$ cat src/rtl/mgt_01_fp_cmp_pipe_pkg.sv
// Shared types and helpers for the pipelined floating-point compare unit.
package mgt_01_fp_cmp_pipe_pkg;

  typedef enum logic [2:0] {
    FMIN_ = 3'd0,
    FMAX_ = 3'd1,
    FEQ_  = 3'd2,
    FLT_  = 3'd3,
    FLE_  = 3'd4
  } fcmp_ops;

  typedef struct packed {
    logic is_nan;
    logic is_snan;
    logic is_zero;
    logic is_inf;
  } fp_class_t;

  localparam int unsigned NAN_MAX_W = 128;

  // Canonical quiet NaN for a given format, right-aligned; callers truncate to their width.
  function automatic logic [NAN_MAX_W-1:0] canon_nan(input int unsigned exp_w,
                                                     input int unsigned mant_w);
    logic [NAN_MAX_W-1:0] one;
    one = NAN_MAX_W'(1);
    return (((one << exp_w) - one) << mant_w) | (one << (mant_w - 1));
  endfunction

endpackage

$ cat src/rtl/mgt_01_fp_classify.sv
// Combinational IEEE-754 operand classifier (sign-independent classes only).
module mgt_01_fp_classify
  import mgt_01_fp_cmp_pipe_pkg::*;
#(
  parameter int unsigned EXP_W  = 8,
  parameter int unsigned MANT_W = 23
) (
  input  logic [EXP_W+MANT_W-1:0] operand,
  output fp_class_t               cls
);

  logic [EXP_W-1:0]  exp_f;
  logic [MANT_W-1:0] mant_f;
  logic              exp_ones;
  logic              exp_zero;
  logic              mant_zero;

  assign exp_f     = operand[EXP_W+MANT_W-1:MANT_W];
  assign mant_f    = operand[MANT_W-1:0];
  assign exp_ones  = &exp_f;
  assign exp_zero  = ~|exp_f;
  assign mant_zero = ~|mant_f;

  assign cls.is_nan  = exp_ones & ~mant_zero;
  assign cls.is_snan = exp_ones & ~mant_zero & ~mant_f[MANT_W-1];
  assign cls.is_zero = exp_zero & mant_zero;
  assign cls.is_inf  = exp_ones & mant_zero;

endmodule

$ cat src/rtl/mgt_01_fp_cmp_pipe.sv
// Two-stage FMIN/FMAX/FEQ/FLT/FLE unit with valid/ready handshake and backpressure.
module mgt_01_fp_cmp_pipe
  import mgt_01_fp_cmp_pipe_pkg::*;
#(
  parameter int unsigned EXP_W  = 8,
  parameter int unsigned MANT_W = 23,
  parameter int unsigned TAG_W  = 5
) (
  input  logic                        clk_i,
  input  logic                        rst_i,
  input  logic                        valid_i,
  output logic                        ready_o,
  input  logic [EXP_W+MANT_W:0]       operand_a_i,
  input  logic [EXP_W+MANT_W:0]       operand_b_i,
  input  logic [2:0]                  op_i,
  input  logic [TAG_W-1:0]            tag_i,
  output logic                        valid_o,
  input  logic                        ready_i,
  output logic [EXP_W+MANT_W:0]       result_o,
  output logic                        invalid_o,
  output logic [TAG_W-1:0]            tag_o
);

  localparam int unsigned W = 1 + EXP_W + MANT_W;
  localparam logic [W-1:0] CANON_NAN = W'(canon_nan(EXP_W, MANT_W));

  fp_class_t cls_a, cls_b;
  logic      a_lt_b_c, a_eq_b_c;
  logic      accept, s1_advance, s2_advance;

  logic             s1_valid;
  logic [W-1:0]     s1_a, s1_b;
  fcmp_ops          s1_op;
  logic [TAG_W-1:0] s1_tag;
  fp_class_t        s1_cls_a, s1_cls_b;
  logic             s1_lt, s1_eq;

  logic [W-1:0] res_c;
  logic         inv_c;
  logic         unused_inf_c;

  mgt_01_fp_classify #(.EXP_W(EXP_W), .MANT_W(MANT_W)) u_cls_a (
    .operand (operand_a_i[W-2:0]),
    .cls     (cls_a)
  );

  mgt_01_fp_classify #(.EXP_W(EXP_W), .MANT_W(MANT_W)) u_cls_b (
    .operand (operand_b_i[W-2:0]),
    .cls     (cls_b)
  );

  assign s2_advance = ~valid_o | ready_i;
  assign s1_advance = ~s1_valid | s2_advance;
  assign ready_o    = s1_advance;
  assign accept     = valid_i & ready_o;

  // Total order on non-NaN values with -0 below +0; FEQ/FLT/FLE fold zeros later.
  always_comb begin
    a_lt_b_c = 1'b0;
    a_eq_b_c = (operand_a_i == operand_b_i);
    if (operand_a_i[W-1] != operand_b_i[W-1]) begin
      a_lt_b_c = operand_a_i[W-1];
    end else if (operand_a_i[W-1]) begin
      a_lt_b_c = (operand_a_i[W-2:0] > operand_b_i[W-2:0]);
    end else begin
      a_lt_b_c = (operand_a_i[W-2:0] < operand_b_i[W-2:0]);
    end
  end

  always_ff @(posedge clk_i) begin
    if (rst_i) begin
      s1_valid <= 1'b0;
    end else if (s1_advance) begin
      s1_valid <= valid_i;
    end
  end

  always_ff @(posedge clk_i) begin
    if (accept) begin
      s1_a     <= operand_a_i;
      s1_b     <= operand_b_i;
      s1_op    <= fcmp_ops'(op_i);
      s1_tag   <= tag_i;
      s1_cls_a <= cls_a;
      s1_cls_b <= cls_b;
      s1_lt    <= a_lt_b_c;
      s1_eq    <= a_eq_b_c;
    end
  end

  // Infinities need no special handling: the bit-pattern ordering already places them.
  assign unused_inf_c = s1_cls_a.is_inf ^ s1_cls_b.is_inf;

  always_comb begin
    logic any_nan, any_snan, both_zero, pick_a;
    res_c     = '0;
    inv_c     = 1'b0;
    any_nan   = s1_cls_a.is_nan | s1_cls_b.is_nan;
    any_snan  = s1_cls_a.is_snan | s1_cls_b.is_snan;
    both_zero = s1_cls_a.is_zero & s1_cls_b.is_zero;
    pick_a    = (s1_op == FMIN_) ? s1_lt : ~s1_lt;
    case (s1_op)
      FEQ_: begin
        res_c = W'(~any_nan & (s1_eq | both_zero));
        inv_c = any_snan;
      end
      FLT_: begin
        res_c = W'(~any_nan & s1_lt & ~both_zero);
        inv_c = any_nan;
      end
      FLE_: begin
        res_c = W'(~any_nan & (s1_lt | s1_eq | both_zero));
        inv_c = any_nan;
      end
      default: begin
        if (s1_cls_a.is_nan & s1_cls_b.is_nan) begin
          res_c = CANON_NAN;
        end else if (s1_cls_a.is_nan) begin
          res_c = s1_b;
        end else if (s1_cls_b.is_nan) begin
          res_c = s1_a;
        end else begin
          res_c = pick_a ? s1_a : s1_b;
        end
        inv_c = ((s1_op == FMIN_) | (s1_op == FMAX_)) & any_snan;
      end
    endcase
  end

  always_ff @(posedge clk_i) begin
    if (rst_i) begin
      valid_o   <= 1'b0;
      result_o  <= '0;
      invalid_o <= 1'b0;
      tag_o     <= '0;
    end else if (s2_advance) begin
      valid_o <= s1_valid;
      if (s1_valid) begin
        result_o  <= res_c;
        invalid_o <= inv_c;
        tag_o     <= s1_tag;
      end
    end
  end

endmodule

$ cat config.mk
export PLATFORM = asap7
export DESIGN_NAME = mgt_01_fp_cmp_pipe
export DESIGN_NICKNAME = d
export VERILOG_FILES = /design/src/rtl/mgt_01_fp_cmp_pipe_pkg.sv /design/src/rtl/mgt_01_fp_classify.sv /design/src/rtl/mgt_01_fp_cmp_pipe.sv
export SDC_FILE = /design/constraint.sdc
export NUM_CORES = 1
export LEC_CHECK = 0
export BUFFER_PORTS_ARGS = -buffer_cell BUFx4_ASAP7_75t_R
export CAP_MARGIN = 20
export CORE_ASPECT_RATIO = 2
export CORE_UTILIZATION = 45
export CORNER = WC
export CTS_BUF_LIST = BUFx4_ASAP7_75t_R BUFx8_ASAP7_75t_R
export DETAILED_ROUTE_END_ITERATION = 10
export PLACE_DENSITY = 0.78
export SETUP_SLACK_MARGIN = 15.0
export SLEW_MARGIN = 5
export SYNTH_ARGS = -nofsm -noshare
export SYNTH_HDL_FRONTEND = slang
export SYNTH_HIERARCHICAL = 1
export SYNTH_MINIMUM_KEEP_SIZE = 0
export SYNTH_SLANG_ARGS = --single-unit
$ cat constraint.sdc
# times in ps, capacitances in fF
create_clock -name clk_i -period 1350 [get_ports clk_i]
set_input_delay 270 -clock clk_i [delete_from_list [all_inputs] [get_ports clk_i]]
set_output_delay 270 -clock clk_i [all_outputs]
set_load 2 [all_outputs]
==> impl_metrics.csv, run 1 <==
group,metric,value,unit
place,dp_hpwl,1420,µm
clock_network,cts_hold_buf,0,
timing,max_freq,1390,MHz
pwr,ir_worst_vdd,0.000650,V
synthesis,yosysWarningCount,34,
setup_path,reg2reg_slack,786,ps
pwr,power,0.229,mW
routing,drt-total-wl,1840,µm
routing,drt_pass1_iterations,3,
pwr,power.leakage,1320,nW
clock_network,cts.clk_slew.worst_paths,23,ps
place,io_buffers,115,
timing,timing.hold.ws,78.1,ps
setup_path,critPathBufInv,2,
timing,maxSlewViolCount,0,
clock_network,cts_tree,"built",
setup_path,required,1080,ps
setup_path,slowest_stage,"OR3x1",
setup_path,timing.critical_path.mode_cell,"BUFx4",
clock_network,cts_resized,0,
routing,via_per_inst,6.42,
timing,setup_viol,0,
cells_and_area,nets,881,
clock_network,clock-sinks,120,
synthesis,synth_area_per_cell,0.125,µm²
floorplan,die_x,11.9,µm
routing,postRouteAntennaNets,0,
setup_path,crit_family,"buffers and inverters",
routing,drt_iter0_drc,104,
worst_hold_path,hold_class,"reg -> reg",
timing,fin_crit_sh,53.2,%
setup_path,cp.arrival,448,ps
clock_network,cts_setup_buffers,0,
timing,setup_tns,0,ps
setup_path,cp_max_fo,9,
setup_path,cp-start-kind,"input port",
global_route,grt_max_degree,96,
timing,min_period,718,ps
global_route,grt_usage,8.93,%
clock_network,worstSkewPairLatency,115,ps
global_route,grt_remaining_overflow,0,
global_route,grt_pass1_vias,6069,
routing,wl_m3,1010,µm
floorplan,floorplan.initialDensity,45.5,%
synthesis,synth_cells,710,
pwr,powerDensity,2160,mW/mm²
timing,relSlewSlack,22.6,%
cells_and_area,drive_gt1_share,36.3,%
cells_and_area,num_antenna_cells,0,
floorplan,core-area,195,µm²
floorplan,rows,73,
synthesis,syn_nets,786,
floorplan,ios,116,
routing,drc_errors,0,
cells_and_area,synthToLayoutAreaGrowth,19.7,%
routing,via_count,6189,
timing,worst_pin_slew,248,ps
routing,top_layer_used,"M5",
setup_path,cp_cell_sequence,"BUFx4, OR3x1, BUFx4",
timing,finClkSkew,7.68,ps
timing,hold_viol_final,0,
clock_network,cts_max_level,4,
timing,grt_setup_unrepaired,"false",
routing,route.m4.wl,129,µm
global_route,grt_pass1_wl,2880,µm
setup_path,cp_slowest_stage_delay,78,ps
setup_path,critical_path.endpoint_type,"primary output",
clock_network,numCtsBuffers,17,
floorplan,die_y,21.8,µm
routing,m2_length,578,µm
routing,routedWlPerCell,1.91,µm
run,drv_cap,0,
floorplan,die_area,260,µm²
setup_path,critPathKind,"in -> out",
clock_network,root_buffer,"BUFx4",
place,gp_congestion,0.569,
clock_network,clock_path_buffers,2,
status,status,"finished clean",
synthesis,syn-cell-area,88.6,µm²
## registers in the layout (all words and copies together), names as in the netlist, 3 cells and up
register	count
s1_tag	5
s1_b	32
s1_cls_a	3
result_o	32
s1_cls_b	3
s1_op	3
tag_o	5
s1_a	32
## worst register-to-register path, stage delays in order (launching register included)
cell and delay (ps):
DFFHQNx1 115, AND3x1 55, XNOR2x2 58, AOI21x1 76
BUFx2 96, AND2x2 51, AO21x1 23, AO21x1 30
OA21x2 34, NOR2x1 16
## placed cells by master (no fill, tap or decap), drive strengths merged
cell / n
NOR2: 88
XOR2: 13
AND5: 3
OR4: 11
MAJ: 5
AND3: 11
AOI22: 1
AO21: 129
AND4: 4
AO221: 3
OR3: 11
OR2: 5
XNOR2: 17
OAI21: 4
AOI21: 3
NAND2: 17
BUF: 144
OAI22: 23
AOI221: 1
OA21: 19
INV: 90
AND2: 61
OR5: 8
AO22: 3
AO32: 3
OA211: 20
OA22: 1
DFFHQN: 120
## per-stage QoR
stage               utilization, %  setup WS (ps)  instances  area [µm²]
floorplan                        -            713        710        88.6
global placement              52.2            631        932         102
detailed placement            52.2            628        932         102
CTS                           54.5            630        964         106
global route                  54.5            625        964         106
finish                        54.5            632        964         106
## cell type report
cell class              count  area (µm²)
clock buffers              24        3.83
clock inverters             8       0.554
fillers                  1057        88.7
inverters                  82        3.59
multi-input cells         464        46.7
flip-flops and latches    120        35.0
well taps                 146        4.26
repair buffers            120        12.2
## metal layers
| metal | vias up | GRT usage (%) |
|---|---|---|
| M2 | 3237 | 15.3 |
| M1 | 2564 | - |
| M5 | 0 | 4.88 |
| M3 | 289 | 20.0 |
| M4 | 99 | 2.99 |
| M7 | - | 0 |
| M6 | 0 | 0 |
## report_power, final
| group | switching (mW) | total (mW) | internal, mW |
|---|---|---|---|
| Sequential | 0.00510 | 0.0975 | 0.0921 |
| Combinational | 0.0245 | 0.0562 | 0.0308 |
| Clock | 0.0310 | 0.0749 | 0.0439 |
## final timing paths
check                     startpoint                        end  cells after the start
hold / removal       s1_eq$_DFFE_PP_            s1_eq$_DFFE_PP_                      1
setup / recovery             ready_i                    ready_o                      3
setup reg to reg  s1_op[0]$_DFFE_PP_  result_o[24]$_SDFFE_PP0P_                      9
hold reg to reg      s1_eq$_DFFE_PP_            s1_eq$_DFFE_PP_                      1
Power figures use the tool's default switching activity.
==> run 2: changes to the inputs <==
--- a/config.mk
+++ b/config.mk
@@ -5,6 +5,7 @@
 export SDC_FILE = /design/constraint.sdc
 export NUM_CORES = 1
 export LEC_CHECK = 0
+export ABC_AREA = 1
 export BUFFER_PORTS_ARGS = -buffer_cell BUFx4_ASAP7_75t_R
 export CAP_MARGIN = 20
 export CORE_ASPECT_RATIO = 2
==> constraint.sdc (replaced) <==
# times in ps, capacitances in fF
create_clock -name clk_i -period 740 [get_ports clk_i]
set_input_delay 148 -clock clk_i [delete_from_list [all_inputs] [get_ports clk_i]]
set_output_delay 148 -clock clk_i [all_outputs]
set_load 2 [all_outputs]
==> run 2 against run 1 <==
- area after synthesis is 8.5% higher
- clock-buffer cell count shrank 4
- setup slack worse by 400 ps
- global-route usage fell by 0.45 points
- die area is 7.4% higher
- critical path depth grew 5
- utilization about the same
- flip-flop and latch count unchanged
- sequential share of layout area down 2.5 points
- combinational power rose by 67%
- power is 76% higher
- wire length is 3.7% higher
- critical endpoint is now result_o[28]$_SDFFE_PP0P_
- largest power group unchanged
==> impl_metrics.csv, run 2 <==
group,metric,value,unit
timing,setup_tns,0,ps
clock_network,numCtsBuffers,17,
status,status,"finished clean",
cells_and_area,num_antenna_cells,0,
setup_path,worstSetupStartpoint,"s1_op[1]$_DFFE_PP_",
pwr,power,0.403,mW
setup_path,required,846,ps
floorplan,ios,116,
clock_network,cts_tree,"built",
routing,postRouteAntennaNets,0,
setup_path,reg2regPathDepth,8,
clock_network,cts_hold_buf,0,
clock_network,root_buffer,"BUFx4",
global_route,gr-max-usage-layer,"M2",
timing,fin_crit_sh,68.6,%
worst_hold_path,whs_endpoint,"tag_o[1]$_SDFFE_PP0P_",
setup_path,reg2reg_slack,232,ps
clock_network,worstSkewPairLatency,114,ps
cells_and_area,fin_cells,1076,
worst_hold_path,holdPathStages,1,
cells_and_area,layout_commonest_cell,"NOR2x1",
timing,finClkSkew,7.62,ps
clock_network,cts_max_level,4,
worst_hold_path,hold_class,"reg -> reg",
synthesis,syn-cell-area,96.2,µm²
floorplan,floorplan.initialDensity,45.7,%
setup_path,slowest_stage,"BUFx2",
setup_path,critPathBufInv,1,
setup_path,critical_path.endpoint_type,"flip-flop",
cells_and_area,largestRegisters,"result_o: 32 flops, s1_a: 32 flops, s1_b: 32 flops",
global_route,grt_pass1_wl,3040,µm
cells_and_area,register_area,35.0,µm²
timing,grt_setup_unrepaired,"false",
run,drv_cap,0,
routing,drt_pass1_iterations,2,
setup_path,cp_max_fo,32,
routing,drt-total-wl,1910,µm
synthesis,yosysWarningCount,34,
floorplan,die_y,22.7,µm
timing,hold_viol_final,0,
floorplan,core-area,211,µm²
timing,min_period,508,ps
pwr,power.leakage,1370,nW
setup_path,cp_cell_sequence,"NAND2x1, NOR2x1, AO21x1, OAI21x1, BUFx2, AND3x1, AOI211x1, OA21x2",
global_route,grt_pass1_vias,6374,
floorplan,die_area,280,µm²
global_route,grt_remaining_overflow,0,
routing,routedWlPerCell,1.78,µm
place,io_buffers,115,
timing,relSlewSlack,35.0,%
routing,via_count,6633,
timing,max_freq,1970,MHz
global_route,use_m4,2.76,%
worst_hold_path,worstHoldStart,"tag_o[1]$_SDFFE_PP0P_",
global_route,grt_max_degree,34,
setup_path,cp_slowest_stage_delay,111,ps
cells_and_area,multi_input_area,53.8,µm²
clock_network,cts_resized,0,
setup_path,critPathKind,"reg -> reg",
routing,drt_iter0_drc,112,
place,placed_area,110,µm²
clock_network,cts_setup_buffers,0,
pwr,powerDensity,3510,mW/mm²
clock_network,clock_path_buffers,2,
floorplan,rows,76,
timing,worst_pin_slew,208,ps
setup_path,cp-start-kind,"flip-flop",
routing,via_per_inst,6.16,
routing,drc_errors,0,
synthesis,synth_area_per_cell,0.120,µm²
setup_path,r2r_end,"result_o[28]$_SDFFE_PP0P_",
timing,setup_viol,0,
setup_path,r2r-start,"s1_op[1]$_DFFE_PP_",
place,dp_hpwl,1470,µm
cells_and_area,nets,987,
clock_network,cts.clk_slew.worst_paths,23,ps
clock_network,clock-sinks,120,
cells_and_area,fin_area,115,µm²
cells_and_area,final_cell_mix,"NOR2x1 (167), AO21x1 (132), DFFHQNx1 (120), BUFx4 (118), INVx1 (94)",
synthesis,syn_nets,875,
place,gp_congestion,0.553,
floorplan,die_x,12.3,µm
setup_path,crit_family,"simple AND/OR/NAND/NOR gates",
synthesis,synth_cells,799,
place,dp.cells,1044,
global_route,grt_usage,8.48,%
cells_and_area,drive_gt1_share,25.1,%
global_route,use_m2,18.2,%
timing,maxSlewViolCount,0,
pwr,ir_worst_vdd,0.00188,V
cells_and_area,synthToLayoutAreaGrowth,19.3,%
global_route,grtUsagem3,17.8,%
cells_and_area,nFillCells,1098,
setup_path,cp.arrival,614,ps
[run 2: power breakdown]
part           switching [mW]  leakage (nW)  internal, mW
clock                  0.0608          75.2        0.0717
sequential            0.00861           346         0.167
combinational          0.0491           946        0.0436
[run 2: final cells by class]
cell class	count	share of cell area [%]
timing repair buffer	126	11.1
clock buffer	20	2.86
tap	152	3.87
inverter	99	3.87
multi-input combinational	547	47.0
sequential	120	30.5
clock inverter	12	0.814
[run 2: worst max-delay path by stage]
stage | to | slack (ps) | depth (start not counted)
after floorplan | result_o[10]$_SDFFE_PP0P_ | 297 | 8
after global placement | result_o[10]$_SDFFE_PP0P_ | 208 | 8
after detailed placement | result_o[1]$_SDFFE_PP0P_ | 197 | 7
after CTS | result_o[27]$_SDFFE_PP0P_ | 234 | 8
after global routing | result_o[30]$_SDFFE_PP0P_ | 213 | 8
final | result_o[28]$_SDFFE_PP0P_ | 232 | 8
[run 2: through the flow]
stage	setup WS, ps	util [%]	hold WS (ps)
5_1_grt	213	54.5	71.8
3_5_place_dp	197	52.5	79.2
4_1_cts	234	54.5	77.7
2_1_floorplan	297	-	75.6
3_3_place_gp	208	52.5	78.0
6_report	232	54.5	78.5
[run 2: worst register-to-register path, stage delays in order, from the launching register on]
cell      delay (ps)
DFFHQNx1         110
NAND2x1           45
NOR2x1            30
AO21x1            39
OAI21x1           26
BUFx2            111
AND3x1            71
AOI211x1          20
OA21x2            48
[run 2: per-layer routing]
layer	vias up	routed length (µm)
M1	2767	-
M2	3511	733
M3	297	968
M4	58	153
M5	0	56
M6	0	0
M7	-	0
==> run 3: changes to the inputs <==
--- a/config.mk
+++ b/config.mk
@@ -13,7 +13,7 @@
 export CORNER = WC
 export CTS_BUF_LIST = BUFx4_ASAP7_75t_R BUFx8_ASAP7_75t_R
 export DETAILED_ROUTE_END_ITERATION = 10
-export PLACE_DENSITY = 0.78
+export PLACE_DENSITY = 0.81
 export SETUP_SLACK_MARGIN = 15.0
 export SLEW_MARGIN = 5
 export SYNTH_ARGS = -nofsm -noshare
==> constraint.sdc (replaced) <==
# times in ps, capacitances in fF
create_clock -name clk_i -period 450 [get_ports clk_i]
set_input_delay 90 -clock clk_i [delete_from_list [all_inputs] [get_ports clk_i]]
set_output_delay 90 -clock clk_i [all_outputs]
set_load 2 [all_outputs]
==> run 3 against run 2 <==
- critical path depth unchanged
- power is 63% higher
- utilization up 0.42 points
- final area is 0.76% higher
- setup slack got worse by 200 ps
- global-route usage fell by 0.087 points
- sequential share of layout area fell by 0.23 points
- first-iteration DRC count rose by 40%
- non-clock buffer count up 12
- largest cell class unchanged
- largest power group unchanged
==> impl_metrics.csv, run 3 (synthesized netlist as in run 2, its figures left out) <==
group,metric,value,unit
status,status,"finished clean",
timing,setup_tns,0,ps
floorplan,core-area,211,µm²
routing,drt-total-wl,1880,µm
floorplan,floorplan.initialDensity,45.7,%
cells_and_area,synthToLayoutAreaGrowth,20.2,%
routing,drc_errors,0,
worst_hold_path,holdPathStages,2,
global_route,grt_usage,8.39,%
global_route,grt_pass1_wl,3010,µm
cells_and_area,num_antenna_cells,0,
setup_path,cp_slowest_stage_delay,102,ps
timing,worst_pin_slew,144,ps
clock_network,clock-sinks,120,
run,drv_cap,0,
timing,finClkSkew,8.99,ps
timing,relSlewSlack,54.9,%
timing,setup_viol,0,
floorplan,die_area,280,µm²
worst_hold_path,worstHoldStart,"tag_i[2]",
setup_path,required,554,ps
routing,drt_iter0_drc,157,
clock_network,cts_hold_buf,0,
cells_and_area,drive_gt1_share,25.9,%
floorplan,die_x,12.3,µm
floorplan,rows,76,
cells_and_area,final_cell_mix,"NOR2x1 (167), AO21x1 (132), DFFHQNx1 (120), BUFx4 (119), INVx1 (94)",
clock_network,cts.clk_slew.worst_paths,23,ps
setup_path,r2r_end,"result_o[26]$_SDFFE_PP0P_",
setup_path,cp-start-kind,"flip-flop",
pwr,ir_worst_vdd,0.00324,V
floorplan,die_y,22.7,µm
setup_path,r2r-start,"s1_op[1]$_DFFE_PP_",
routing,postRouteAntennaNets,0,
clock_network,numCtsBuffers,17,
timing,hold_viol_final,0,
worst_hold_path,whs_endpoint,"s1_tag[2]$_DFFE_PP_",
setup_path,cp_max_fo,19,
setup_path,critPathBufInv,1,
routing,drt_pass1_iterations,3,
place,io_buffers,115,
worst_hold_path,hold_class,"in -> reg",
setup_path,critPathKind,"reg -> reg",
setup_path,slowest_stage,"DFFHQNx1",
global_route,grt_pass1_vias,6487,
cells_and_area,largestRegisters,"result_o: 32 flops, s1_a: 32 flops, s1_b: 32 flops",
place,gp_congestion,0.545,
clock_network,root_buffer,"BUFx4",
timing,min_period,417,ps
pwr,power.leakage,1380,nW
routing,via_per_inst,6.11,
timing,grt_setup_unrepaired,"false",
clock_network,cts_tree,"built",
setup_path,cp.arrival,522,ps
floorplan,ios,116,
pwr,powerDensity,5680,mW/mm²
global_route,grt_remaining_overflow,0,
routing,via_count,6634,
setup_path,critical_path.endpoint_type,"flip-flop",
clock_network,clock_path_buffers,2,
timing,fin_crit_sh,92.8,%
cells_and_area,nFillCells,1080,
setup_path,crit_family,"compound AO/OA/AOI/OAI gates",
setup_path,reg2regPathDepth,8,
setup_path,cp_cell_sequence,"NAND2x1, NOR2x1, AO21x1, OAI21x1, BUFx5, AND3x1, AOI211x1, OA21x2",
cells_and_area,layout_commonest_cell,"NOR2x1",
clock_network,worstSkewPairLatency,115,ps
pwr,power,0.657,mW
setup_path,reg2reg_slack,33,ps
timing,maxSlewViolCount,0,
place,dp_hpwl,1490,µm
clock_network,cts_max_level,4,
routing,routedWlPerCell,1.73,µm
timing,max_freq,2400,MHz
cells_and_area,nets,999,
global_route,grt_max_degree,36,
-- run 3: changes by cell type in the layout (fill, tap and decap cells not counted), sizes merged --
cell and delta:
BUF +13, INV -3
-- run 3: timing repair --
action | in CTS | in global routing
pin swaps | 0 | 1
setup endpoints to repair | 1 | 24
setup buffers | 0 | 3
gates resized for setup | 1 | 1
-- run 3: layout make-up --
| cell class | instances | area (µm²) | area share, % |
|---|---|---|---|
| Tap cell | 152 | 4.43 | 3.84 |
| Clock buffer | 21 | 3.38 | 2.93 |
| Inverter | 99 | 4.43 | 3.84 |
| Timing Repair Buffer | 138 | 13.8 | 12.0 |
| Multi-Input combinational cell | 547 | 53.8 | 46.6 |
| Sequential cell | 120 | 35.0 | 30.3 |
| Clock inverter | 9 | 0.642 | 0.555 |
-- run 3: how the worst max path moves through the flow --
stage                                endpoint  cells past startpoint  slack [ps]                 start
floorplan           result_o[10]$_SDFFE_PP0P_                      8          27    s1_op[2]$_DFFE_PP_
CTS                                   ready_o                      4          16  valid_o$_SDFFE_PP0P_
finish              result_o[26]$_SDFFE_PP0P_                      8          33    s1_op[1]$_DFFE_PP_
global route        result_o[29]$_SDFFE_PP0P_                      8          13    s1_op[1]$_DFFE_PP_
detailed placement            s1_lt$_DFFE_PP_                     10          11       operand_b_i[29]
global placement              s1_lt$_DFFE_PP_                     10          21       operand_b_i[30]
-- run 3: metal layers --
metal / GRT usage [%] / wire (µm) / vias to the layer above / share of wire (%)
M1: - / - / 2788 / -
M2: 18.0 / 700 / 3489 / 37
M3: 17.1 / 921 / 293 / 49
M4: 2.73 / 177 / 64 / 9.4
M5: 3.13 / 78 / 0 / 4.2
M6: 0 / 0 / 0 / 0
M7: 0 / 0 / - / 0
-- run 3: worst reg2reg max path, delay by kind of cell, from the launching register on --
family | cells | stage delay (ps)
AO/OA/AOI/OAI | 4 | 126
buffers and inverters | 1 | 60
flip-flops | 1 | 102
AND/OR/NAND/NOR | 3 | 121
-- run 3: power breakdown --
group / switching [mW] / total (mW) / leakage, nW / internal, mW
combinational: 0.0812 / 0.157 / 964 / 0.0747
clock: 0.0921 / 0.210 / 71.9 / 0.118
sequential: 0.0138 / 0.290 / 346 / 0.275
-- run 3: through the flow --
| stage | setup slack, ps | hold WS, ps | utilization [%] | instance area, µm² | cells |
|---|---|---|---|---|---|
| CTS | 16.0 | 18.9 | 54.8 | 115 | 1083 |
| detailed placement | 11.1 | 78.4 | 52.9 | 111 | 1053 |
| global placement | 21.3 | 77.4 | 52.9 | 111 | 1053 |
| finish | 32.5 | 22.8 | 54.9 | 116 | 1086 |
| floorplan | 27.1 | 75.6 | - | 96.2 | 799 |
| global route | 12.9 | 13.6 | 54.9 | 116 | 1086 |
